`src/rtl/aw_addr_queue.sv`:
```
// aw_addr_queue: AXI4-Lite AW-channel address queue with entry-time decode.
// Ports: AW* master side, ADDR* consumer side, FLUSH, COUNT, ERRCNT.
module aw_addr_queue #(
  parameter int ADDR_WIDTH = 5,
  parameter int DEPTH      = 4,
  parameter int NUM_REGS   = 8
) (
  input  logic                      clk,
  input  logic                      reset,
  input  logic                      AWVALID,
  input  logic [ADDR_WIDTH-1:0]     AWADDR,
  input  logic [2:0]                AWPROT,
  output logic                      AWREADY,
  output logic                      ADDRVALID,
  input  logic                      ADDRTAKE,
  output logic [ADDR_WIDTH-1:0]     AWADDROUT,
  output logic [2:0]                AWPROTOUT,
  output logic [1:0]                ADDRERR,
  input  logic                      FLUSH,
  output logic [$clog2(DEPTH):0]    COUNT,
  output logic [7:0]                ERRCNT
);

  localparam int PW = $clog2(DEPTH);
  localparam int CW = PW + 1;

  localparam logic [1:0] OKAY   = 2'b00;
  localparam logic [1:0] SLVERR = 2'b10;
  localparam logic [1:0] DECERR = 2'b11;

  typedef struct packed {
    logic [ADDR_WIDTH-1:0] addr;
    logic [2:0]            prot;
    logic [1:0]            code;
  } entry_t;

  entry_t          mem [DEPTH];
  logic [PW-1:0]   wp;
  logic [PW-1:0]   rp;
  logic [CW-1:0]   cnt;
  logic [7:0]      errcnt;

  logic            push;
  logic            pop;
  logic            push_ok;
  logic            dec_hit;
  logic            mis_hit;
  logic [1:0]      code;
  logic [31:0]     widx;
  entry_t          head;

  assign AWREADY   = !reset && (cnt != CW'(DEPTH));
  assign ADDRVALID = (cnt != '0);
  assign push      = AWVALID && AWREADY;
  assign pop       = ADDRVALID && ADDRTAKE;
  // a flush discards any concurrent push, so it must not count as an error
  assign push_ok   = push && !FLUSH;

  assign widx    = 32'(AWADDR[ADDR_WIDTH-1:2]);
  assign dec_hit = (widx >= 32'(NUM_REGS));
  assign mis_hit = (AWADDR[1:0] != 2'b00);

  always_comb begin
    code = OKAY;
    unique case (1'b1)
      dec_hit:            code = DECERR;
      !dec_hit & mis_hit: code = SLVERR;
      default:            code = OKAY;
    endcase
  end

  always_ff @(posedge clk) begin
    if (push_ok) begin
      mem[wp] <= '{addr: AWADDR, prot: AWPROT, code: code};
    end
  end

  always_ff @(posedge clk or posedge reset) begin
    if (reset) begin
      wp  <= '0;
      rp  <= '0;
      cnt <= '0;
    end else if (FLUSH) begin
      wp  <= '0;
      rp  <= '0;
      cnt <= '0;
    end else begin
      if (push) wp <= wp + 1'b1;
      if (pop)  rp <= rp + 1'b1;
      if (push && !pop)
        cnt <= cnt + 1'b1;
      else if (pop && !push)
        cnt <= cnt - 1'b1;
    end
  end

  always_ff @(posedge clk or posedge reset) begin
    if (reset) begin
      errcnt <= '0;
    end else if (push_ok && (code != OKAY) && (errcnt != 8'hff)) begin
      errcnt <= errcnt + 8'd1;
    end
  end

  assign head = mem[rp];

  always_comb begin
    AWADDROUT = '0;
    AWPROTOUT = '0;
    ADDRERR   = '0;
    if (ADDRVALID) begin
      AWADDROUT = head.addr;
      AWPROTOUT = head.prot;
      ADDRERR   = head.code;
    end
  end

  assign COUNT  = cnt;
  assign ERRCNT = errcnt;

endmodule

```
`config.mk`:
```
export PLATFORM = ihp-sg13g2
export DESIGN_NAME = aw_addr_queue
export DESIGN_NICKNAME = d
export VERILOG_FILES = /design/src/rtl/aw_addr_queue.sv
export SDC_FILE = /design/constraint.sdc
export NUM_CORES = 1
export LEC_CHECK = 0
export BUFFER_PORTS_ARGS = -buffer_cell sg13g2_buf_2
export CAP_MARGIN = 0
export CORE_ASPECT_RATIO = 0.75
export CORE_MARGIN = 24
export CORE_UTILIZATION = 35
export CTS_CLUSTER_SIZE = 7
export DETAILED_ROUTE_END_ITERATION = 12
export PLACE_DENSITY = 0.58
export SYNTH_ARGS = -nofsm -noshare
export SYNTH_HDL_FRONTEND = slang
export SYNTH_SLANG_ARGS = --single-unit
```
`constraint.sdc`:
```
create_clock -name clk -period 2.4 [get_ports clk]
set_input_delay 0.24 -clock clk [delete_from_list [all_inputs] [get_ports clk]]
set_output_delay 0.24 -clock clk [all_outputs]
set_load 0.03 [all_outputs]
```
==> flow_summary.ini, run 1 <==
[floorplanning]
die_area_um2 = 26890
coreArea_um2 = 12610
die_x_um = 181.5
rows = 25
initial_utilization_pct = 37.11
boundaryPins = 36
nWellTaps = 0
die_h_um = 148.1

[setup_path]
worstPathMaxFanout = 8
arrival_ns = 1.39
cp-start-kind = flip-flop
endpoint_kind = output port
crit_type = flip-flop to output port
worstPathRequired_ns = 2.16

[synthesis]
synth_top_area_share_pct = 53.39
ys_ff_latch = 51
yosys.area.top_type = dfrbpq_1
synth.area.top_cells = dfrbpq_1, mux2_1, mux4_1, nor4_2, buf_8
postSynthCellCount = 191
synth_cell_type_count = 30
yosysSeqAreaShare_pct = 53.39
synth_warnings = 1
avgSynthCellArea_um2 = 24.50
synth_area_um2 = 4679

[cts]
clockBufferDepth = 2
cts-root-buf = buf_4
post_cts_resize_count = 0
path_clk_slew_ns = 0.05
postCtsSetupBuffers = 0
cts_inserted_buffers = 9
cts_tree = built
h-tree-depth = 3
ctsHoldBuffers = 0
clock_latency_ns = 0.23
clkSinkCount = 51

[timing]
worstMarginPinSlew_ns = 0.3714
grt_setup_unrepaired = false
relSlewSlack_pct = 85.19
skew_ns = 0.003870
drv_fanout = 0
post-route-period-util_pct = 67.81
fmax_ghz = 0.6145
slew_viol_final = 0
whs_ns = 0.1927
tns_ns = 0
hold_viol_final = 0
setup_viol = 0
period_minus_slack_ns = 1.627

[cells_and_area]
n_fill_cell = 763
layout-drive-gt1-share_pct = 20.51
stdcell_count = 273
nets = 283
area_growth_pct = 12.56
stdcell_area_um2 = 5267
antennaDiodeCount = 0

[job]
drv_cap = 0

[global_routing]
grt_pass1_wl_um = 11470
antenna_found_initial = 0
grt_util_all_layers_pct = 3.874
grt_max_degree = 9
grt_pass1_vias = 1686
overflow = 0

[power]
ir_drop_mv = 3.691
p_switching_mw = 0.3980
p_int_mw = 1.661
power_mw = 2.060
clockPowerShare_pct = 15.8
p_sw_share_pct = 19.32
p_leak_nw = 483.2
sequentialPowerShare_pct = 69.0
power_density_nw_per_um2 = 391.0
p_comb_share_pct = 15.1

[routing]
drt_iter0_markers = 63
ant_nets = 0
metal3_length_um = 3677
wl_per_cell_um = 27.37
routed_wl_um = 7473
drtPass1Iterations = 4
vias = 1539
metal2Wirelength_um = 3745
wl_metal4_um = 50
route.detailed.drc = 0
drt-vias-per-instance = 5.637

[placed_design]
dp_hpwl_um = 5693
dp.cells = 259
io_buffer_count = 34
place_area_um2 = 5109
gp_congestion = 0.4891

[outcome]
status = finished, final reports clean

[hold_path]
hold_class = input port to flip-flop
cell families after synthesis:
logic type / after synthesis / synth area share (%)
compound gates: 10 / 2.132
xor+xnor: 7 / 2.171
buf+inv: 18 / 5.273
flops: 51 / 53.39
mux: 51 / 23.61
other cells: 2 / 0.3102
simple gates: 52 / 13.11
worst max-delay path: stages (launching register included):
cell	delay, ns
dfrbpq_1	0.40
buf_1	0.28
mux4_1	0.29
and2_1	0.08
buf_2	0.11
cell usage after synthesis:
cell type and n:
dfrbpq_1 51, mux2_1 42, nor4_2 11, and2_1 10
mux4_1 9, nor2_1 8, a21oi_1 5, buf_8 5
inv_1 5, nand2_1 5, buf_1 4, nand3_1 4
nor2b_1 4, xor2_1 4, buf_2 3, nand2b_1 3
xnor2_1 3, a21o_1 2, o21ai_1 2, a22oi_1 1
and4_1 1, buf_16 1, nand4_1 1, nor3_2 1
nor4_1 1, or2_1 1, or3_1 1, or3_2 1
tiehi 1, tielo 1
state kept, by name, summed over array words and instances (netlist names):
signal  flops
wp          2
rp          2
mem        36
COUNT       3
ERRCNT      8
cell usage in the layout, fill, tap and decap left out:
| master | synthesis | layout |
|---|---|---|
| buf_2 | 3 | 34 |
| mux4_1 | 9 | 9 |
| and4_1 | 1 | 1 |
| tielo | 1 | 1 |
| xnor2_1 | 3 | 3 |
| a22oi_1 | 1 | 1 |
| xor2_1 | 4 | 4 |
| nand3_1 | 4 | 4 |
| nand2b_1 | 3 | 3 |
| nand4_1 | 1 | 1 |
| buf_4 | 0 | 9 |
| and2_1 | 10 | 10 |
| nor4_1 | 1 | 1 |
| nor4_2 | 11 | 11 |
| or3_1 | 1 | 1 |
| or3_2 | 1 | 1 |
| a21oi_1 | 5 | 5 |
| buf_1 | 4 | 12 |
| nand2_1 | 5 | 5 |
| or2_1 | 1 | 1 |
| inv_1 | 5 | 10 |
| nor2b_1 | 4 | 4 |
| dfrbpq_1 | 51 | 51 |
| nor2_1 | 8 | 8 |
| o21ai_1 | 2 | 2 |
| nor3_2 | 1 | 1 |
| a21o_1 | 2 | 2 |
| mux2_1 | 42 | 42 |
| tiehi | 1 | 36 |
final cells by class:
class	count	area, um^2	share of cell area (%)
clock buffers	9	130.6	2.480
clock inverters	5	27.22	0.5167
inverters	5	27.22	0.5167
multi-input cells	120	1920	36.45
flip-flops and latches	51	2498	47.43
tie cells	37	268.5	5.098
repair buffers	46	395.5	7.509
worst paths after layout:
kind / start / endpoint / slack, ns / depth (start not counted)
max in group asynchronous: reset / ERRCNT[1] / 1.86 / 3
worst min-delay path: FLUSH / wp[1] / 0.19 / 2
worst min register to register: ERRCNT[1] / ERRCNT[1] / 0.30 / 1
min in group asynchronous: reset / rp[1] / 0.28 / 2
worst max register to register: COUNT[0] / mem[2][7] / 0.93 / 5
worst max-delay path: rp[0] / AWADDROUT[1] / 0.77 / 4
power by group through the flow:
stage               logic [mW]  clock network, mW  registers (mW)
finish                   0.311              0.326            1.42
global placement         0.316                  0            1.44
detailed placement       0.317                  0            1.44
floorplan                0.211                  0            1.45
global route             0.341              0.370            1.44
CTS                      0.318              0.342            1.42
metal layers:
layer	GRT usage [%]	share of wire [%]	up-vias
Metal2	8.934	50	673
Metal3	6.798	49	8
Metal5	0	0	-
Metal4	0	0.67	0
Metal1	-	-	858
per-stage QoR:
step,utilization (%),setup slack (ns)
detailed placement,40.52,0.8759
finish,41.77,0.7727
CTS,41.77,0.7230
global route,41.77,0.6538
floorplan,-,1.266
global placement,40.52,0.8809
(Power assumes the default switching activity.)
==> inputs of run 2 (changes only) <==
Settings changed: ABC_AREA from default to 1.
Clock period 2.4 ns to 1.5 ns, I/O delays scaled along.
==> flow_summary.ini, run 2 <==
[cells_and_area]
largest_reg_flops = 36
final_common_cell = o21ai_1
layout-drive-gt1-share_pct = 14.69
antennaDiodeCount = 0
stdcell_area_um2 = 5327
final_cell_mix = o21ai_1, nand2_1, dfrbpq_1
area_growth_pct = 14.55
regMostFlops = mem
nets = 398

[synthesis]
postSynthCellCount = 296
yosysSeqAreaShare_pct = 53.73
synthFlopType = dfrbpq_1
synth_cell_type_count = 24
synth_area_um2 = 4650
synth_common_cells = o21ai_1, nand2_1, dfrbpq_1
synth_warnings = 1
synth_top_area_share_pct = 53.73
avgSynthCellArea_um2 = 15.71
synth.area.top_cells = dfrbpq_1, o21ai_1, nand2_1, nand3_1, a21oi_1
synth.most_common_cell = o21ai_1
yosys.area.top_type = dfrbpq_1
ys_ff_latch = 51

[job]
drv_cap = 0

[routing]
vias = 2122
wl_metal4_um = 73
drt_iter0_markers = 81
drtPass1Iterations = 4
ant_nets = 0
route.detailed.drc = 0
metal3_length_um = 3942
routed_wl_um = 8424
metal2Wirelength_um = 4409
wl_per_cell_um = 21.71
drt-vias-per-instance = 5.469
top_layer = Metal4

[cts]
path_clk_slew_ns = 0.05
clockBufferDepth = 2
post_cts_resize_count = 0
cts_tree = built
ctsHoldBuffers = 0
h-tree-depth = 3
cts_inserted_buffers = 9
cts-root-buf = buf_4
clock_latency_ns = 0.24
postCtsSetupBuffers = 0
clkSinkCount = 51

[setup_path]
reg2regPathDepth = 7
cp-start-kind = flip-flop
arrival_ns = 1.20
crit_type = flip-flop to output port
endpoint_kind = output port
r2r_slack_ns = 0.19
worstPathRequired_ns = 1.35
worstPathMaxFanout = 8

[timing]
relSlewSlack_pct = 90.50
skew_ns = 0.005676
hold_viol_final = 0
finalWorstSetupSlack_ns = 0.1484
worstMarginPinSlew_ns = 0.2381
slew_viol_final = 0
tns_ns = 0
fmax_ghz = 0.7399
drv_fanout = 0
post-route-period-util_pct = 90.10
grt_setup_unrepaired = false
whs_ns = 0.05105
period_minus_slack_ns = 1.352
setup_viol = 0

[hold_path]
hold_class = input port to flip-flop
whs_path_depth = 2

[placed_design]
pre_cts_ws_ns = 0.2310
dp_hpwl_um = 6506
io_buffer_count = 34
place_area_um2 = 5169
gp_congestion = 0.4813

[global_routing]
grt_max_degree = 9
grt_pass1_vias = 2242
overflow = 0
grt_util_all_layers_pct = 4.447
grt_pass1_wl_um = 13620
antenna_found_initial = 0

[outcome]
status = finished, final reports clean

[power]
p_leak_nw = 468.9
power_density_nw_per_um2 = 798.0
ir_drop_mv = 7.648

[floorplanning]
nWellTaps = 0
die_area_um2 = 26770
boundaryPins = 36
die_h_um = 147.8
initial_utilization_pct = 37.01
coreArea_um2 = 12560
die_x_um = 181.1
rows = 25
## run 2: path summary, 6_finish.rpt
check                           from            to
setup / recovery               rp[0]  AWPROTOUT[2]
hold reg to reg            mem[1][4]     mem[1][4]
setup reg to reg            COUNT[0]     mem[3][3]
hold / removal                 FLUSH         rp[1]
min in group asynchronous      reset         wp[1]
max in group asynchronous      reset     ERRCNT[1]
## run 2: area by class of cell
type                    count  area (um^2)
flip-flops and latches     51         2498
tie cells                  37        268.5
repair buffers             57        477.2
clock buffers               9        130.6
multi-input cells         196         1740
clock inverters             5        27.22
fillers                   802         7238
inverters                  33        185.1
## run 2: layer usage
layer   track usage, %  vias up
Metal5               0        -
Metal4               0        0
Metal3           7.306       17
Metal2           10.91      961
Metal1               -     1144
## run 2: kinds of logic after synthesis
| logic type | share of synthesized area, % |
|---|---|
| xor gates and xnor gates | 2.185 |
| other | 0.3121 |
| DFF | 53.73 |
| buffers and inverters | 8.545 |
| AOI/OAI and AO/OA | 14.90 |
| and+or+nand+nor | 20.33 |
## run 2: critical path: stages (launching register included)
cell and delay (ns):
dfrbpq_1 0.25, inv_1 0.12, buf_1 0.17, a21oi_1 0.09, o21ai_1 0.07, a21oi_1 0.11
buf_2 0.15
## run 2: through the flow
step / util [%] / std cells / total power, mW
2_1_floorplan: - / 331 / 3.325
3_3_place_gp: 41.14 / 374 / 3.736
3_5_place_dp: 41.14 / 374 / 3.749
4_1_cts: 42.40 / 388 / 4.292
5_1_grt: 42.40 / 388 / 4.503
6_report: 42.40 / 388 / 4.251
## run 2: report_power, final
group	switching [mW]	total (mW)	internal, mW
clock network	0.318	0.550	0.232
registers	0.158	2.48	2.33
logic	0.763	1.22	0.455
==> inputs of run 3 (changes only) <==
Settings changed: CORE_MARGIN 24 to 35.
==> flow_summary.ini, run 3 (synthesis gave the netlist of run 2 again) <==
[cells_and_area]
final_common_cell = o21ai_1
stdcell_area_um2 = 5322
nets = 397
layout-drive-gt1-share_pct = 14.99
regMostFlops = mem
n_fill_cell = 803
final_cell_mix = o21ai_1, nand2_1, dfrbpq_1
largest_reg_flops = 36
area_growth_pct = 14.44
antennaDiodeCount = 0
post-route-util_pct = 42.35

[floorplanning]
boundaryPins = 36
coreArea_um2 = 12560
initial_utilization_pct = 37.01
nWellTaps = 0
die_x_um = 203.1
die_area_um2 = 34490
die_h_um = 169.8
rows = 25

[placed_design]
place_area_um2 = 5164
dp_hpwl_um = 7073
io_buffer_count = 34
gp_congestion = 0.4889
pre_cts_ws_ns = 0.1986

[cts]
cts-root-buf = buf_4
ctsHoldBuffers = 0
cts_tree = built
clockBufferDepth = 2
postCtsSetupBuffers = 0
h-tree-depth = 3
clkSinkCount = 51
cts_inserted_buffers = 9
post_cts_resize_count = 0
path_clk_slew_ns = 0.05
clock_latency_ns = 0.23

[power]
p_comb_share_pct = 29.3
ir_drop_mv = 8.403
p_leak_nw = 468.8
p_sw_share_pct = 29.08
power_density_nw_per_um2 = 799.3
p_switching_mw = 1.237
p_int_mw = 3.016
sequentialPowerShare_pct = 58.3
clockPowerShare_pct = 12.3

[outcome]
status = finished, final reports clean

[timing]
tns_ns = 0
setup_viol = 0
relSlewSlack_pct = 89.29
finalWorstSetupSlack_ns = 0.1332
fmax_ghz = 0.7316
whs_ns = 0.06240
worstMarginPinSlew_ns = 0.2685
drv_fanout = 0
post-route-period-util_pct = 91.12
skew_ns = 0.006358
slew_viol_final = 0
grt_setup_unrepaired = false
period_minus_slack_ns = 1.367
hold_viol_final = 0

[hold_path]
whs_path_depth = 2
min_from = FLUSH
whs_endpoint = rp[1]
hold_class = input port to flip-flop

[setup_path]
worstPathMaxFanout = 6
endpoint_kind = output port
reg2regPathDepth = 7
r2r_start = COUNT[0]
crit_type = flip-flop to output port
arrival_ns = 1.22
r2r_slack_ns = 0.19
r2r_end = mem[3][2]
worstPathRequired_ns = 1.35
cp-start-kind = flip-flop

[global_routing]
grt_pass1_wl_um = 14010
grt_util_all_layers_pct = 3.562
grt_pass1_vias = 2209
antenna_found_initial = 0
grt_max_degree = 9
overflow = 0

[job]
drv_cap = 0

[routing]
ant_nets = 0
route.detailed.drc = 0
wl_per_cell_um = 22.77
drtPass1Iterations = 4
drt_iter0_markers = 71
routed_wl_um = 8811
vias = 2074
drt-vias-per-instance = 5.359
==> run 3: changes by cell type in the layout (fill, tap and decap cells not counted) <==
cell   change
buf_1      -2
buf_2      +1
==> run 3: worst max-delay path, stage by stage (launching register included) <==
cell,delay (ns)
dfrbpq_1,0.24
inv_1,0.07
buf_1,0.12
buf_1,0.13
a21oi_1,0.08
o21ai_1,0.06
a21oi_1,0.12
buf_2,0.16
==> run 3: cell type report <==
type	count	area, um^2	area share [%]
Clock buffer	9	130.6	2.455
Multi-Input combinational cell	196	1740	32.70
Inverter	33	185.1	3.478
Tie cell	37	268.5	5.046
Timing Repair Buffer	56	471.7	8.865
Sequential cell	51	2498	46.95
Clock inverter	5	27.22	0.5114
==> run 3: stage by stage <==
step / cells / total power, mW
floorplan: 331 / 3.325
global placement: 373 / 3.761
detailed placement: 373 / 3.774
CTS: 387 / 4.306
global route: 387 / 4.507
finish: 387 / 4.253
==> run 3: how the worst max path moves through the flow <==
stage,from,end,cells past startpoint
3_5_place_dp,FLUSH,mem[3][2],7
3_3_place_gp,ERRCNT[0],ERRCNT[5],9
2_1_floorplan,COUNT[0],COUNT[2],7
4_1_cts,rp[0],AWADDROUT[0],7
6_report,rp[0],AWADDROUT[0],7
5_1_grt,rp[0],AWADDROUT[0],7
==> run 3: power by group through the flow <==
| stage | Sequential, mW | Combinational (mW) | Clock (mW) |
|---|---|---|---|
| floorplan | 2.54 | 0.783 | 0 |
| global placement | 2.51 | 1.25 | 0 |
| detailed placement | 2.51 | 1.26 | 0 |
| CTS | 2.49 | 1.27 | 0.551 |
| global route | 2.51 | 1.40 | 0.602 |
| finish | 2.48 | 1.25 | 0.524 |
==> run 3: layer usage <==
metal / GRT usage [%] / vias up / wire length, um
Metal1: - / 1140 / -
Metal2: 8.659 / 918 / 4880
Metal3: 5.878 / 16 / 3861
Metal4: 0 / 0 / 69
Metal5: 0 / - / 0
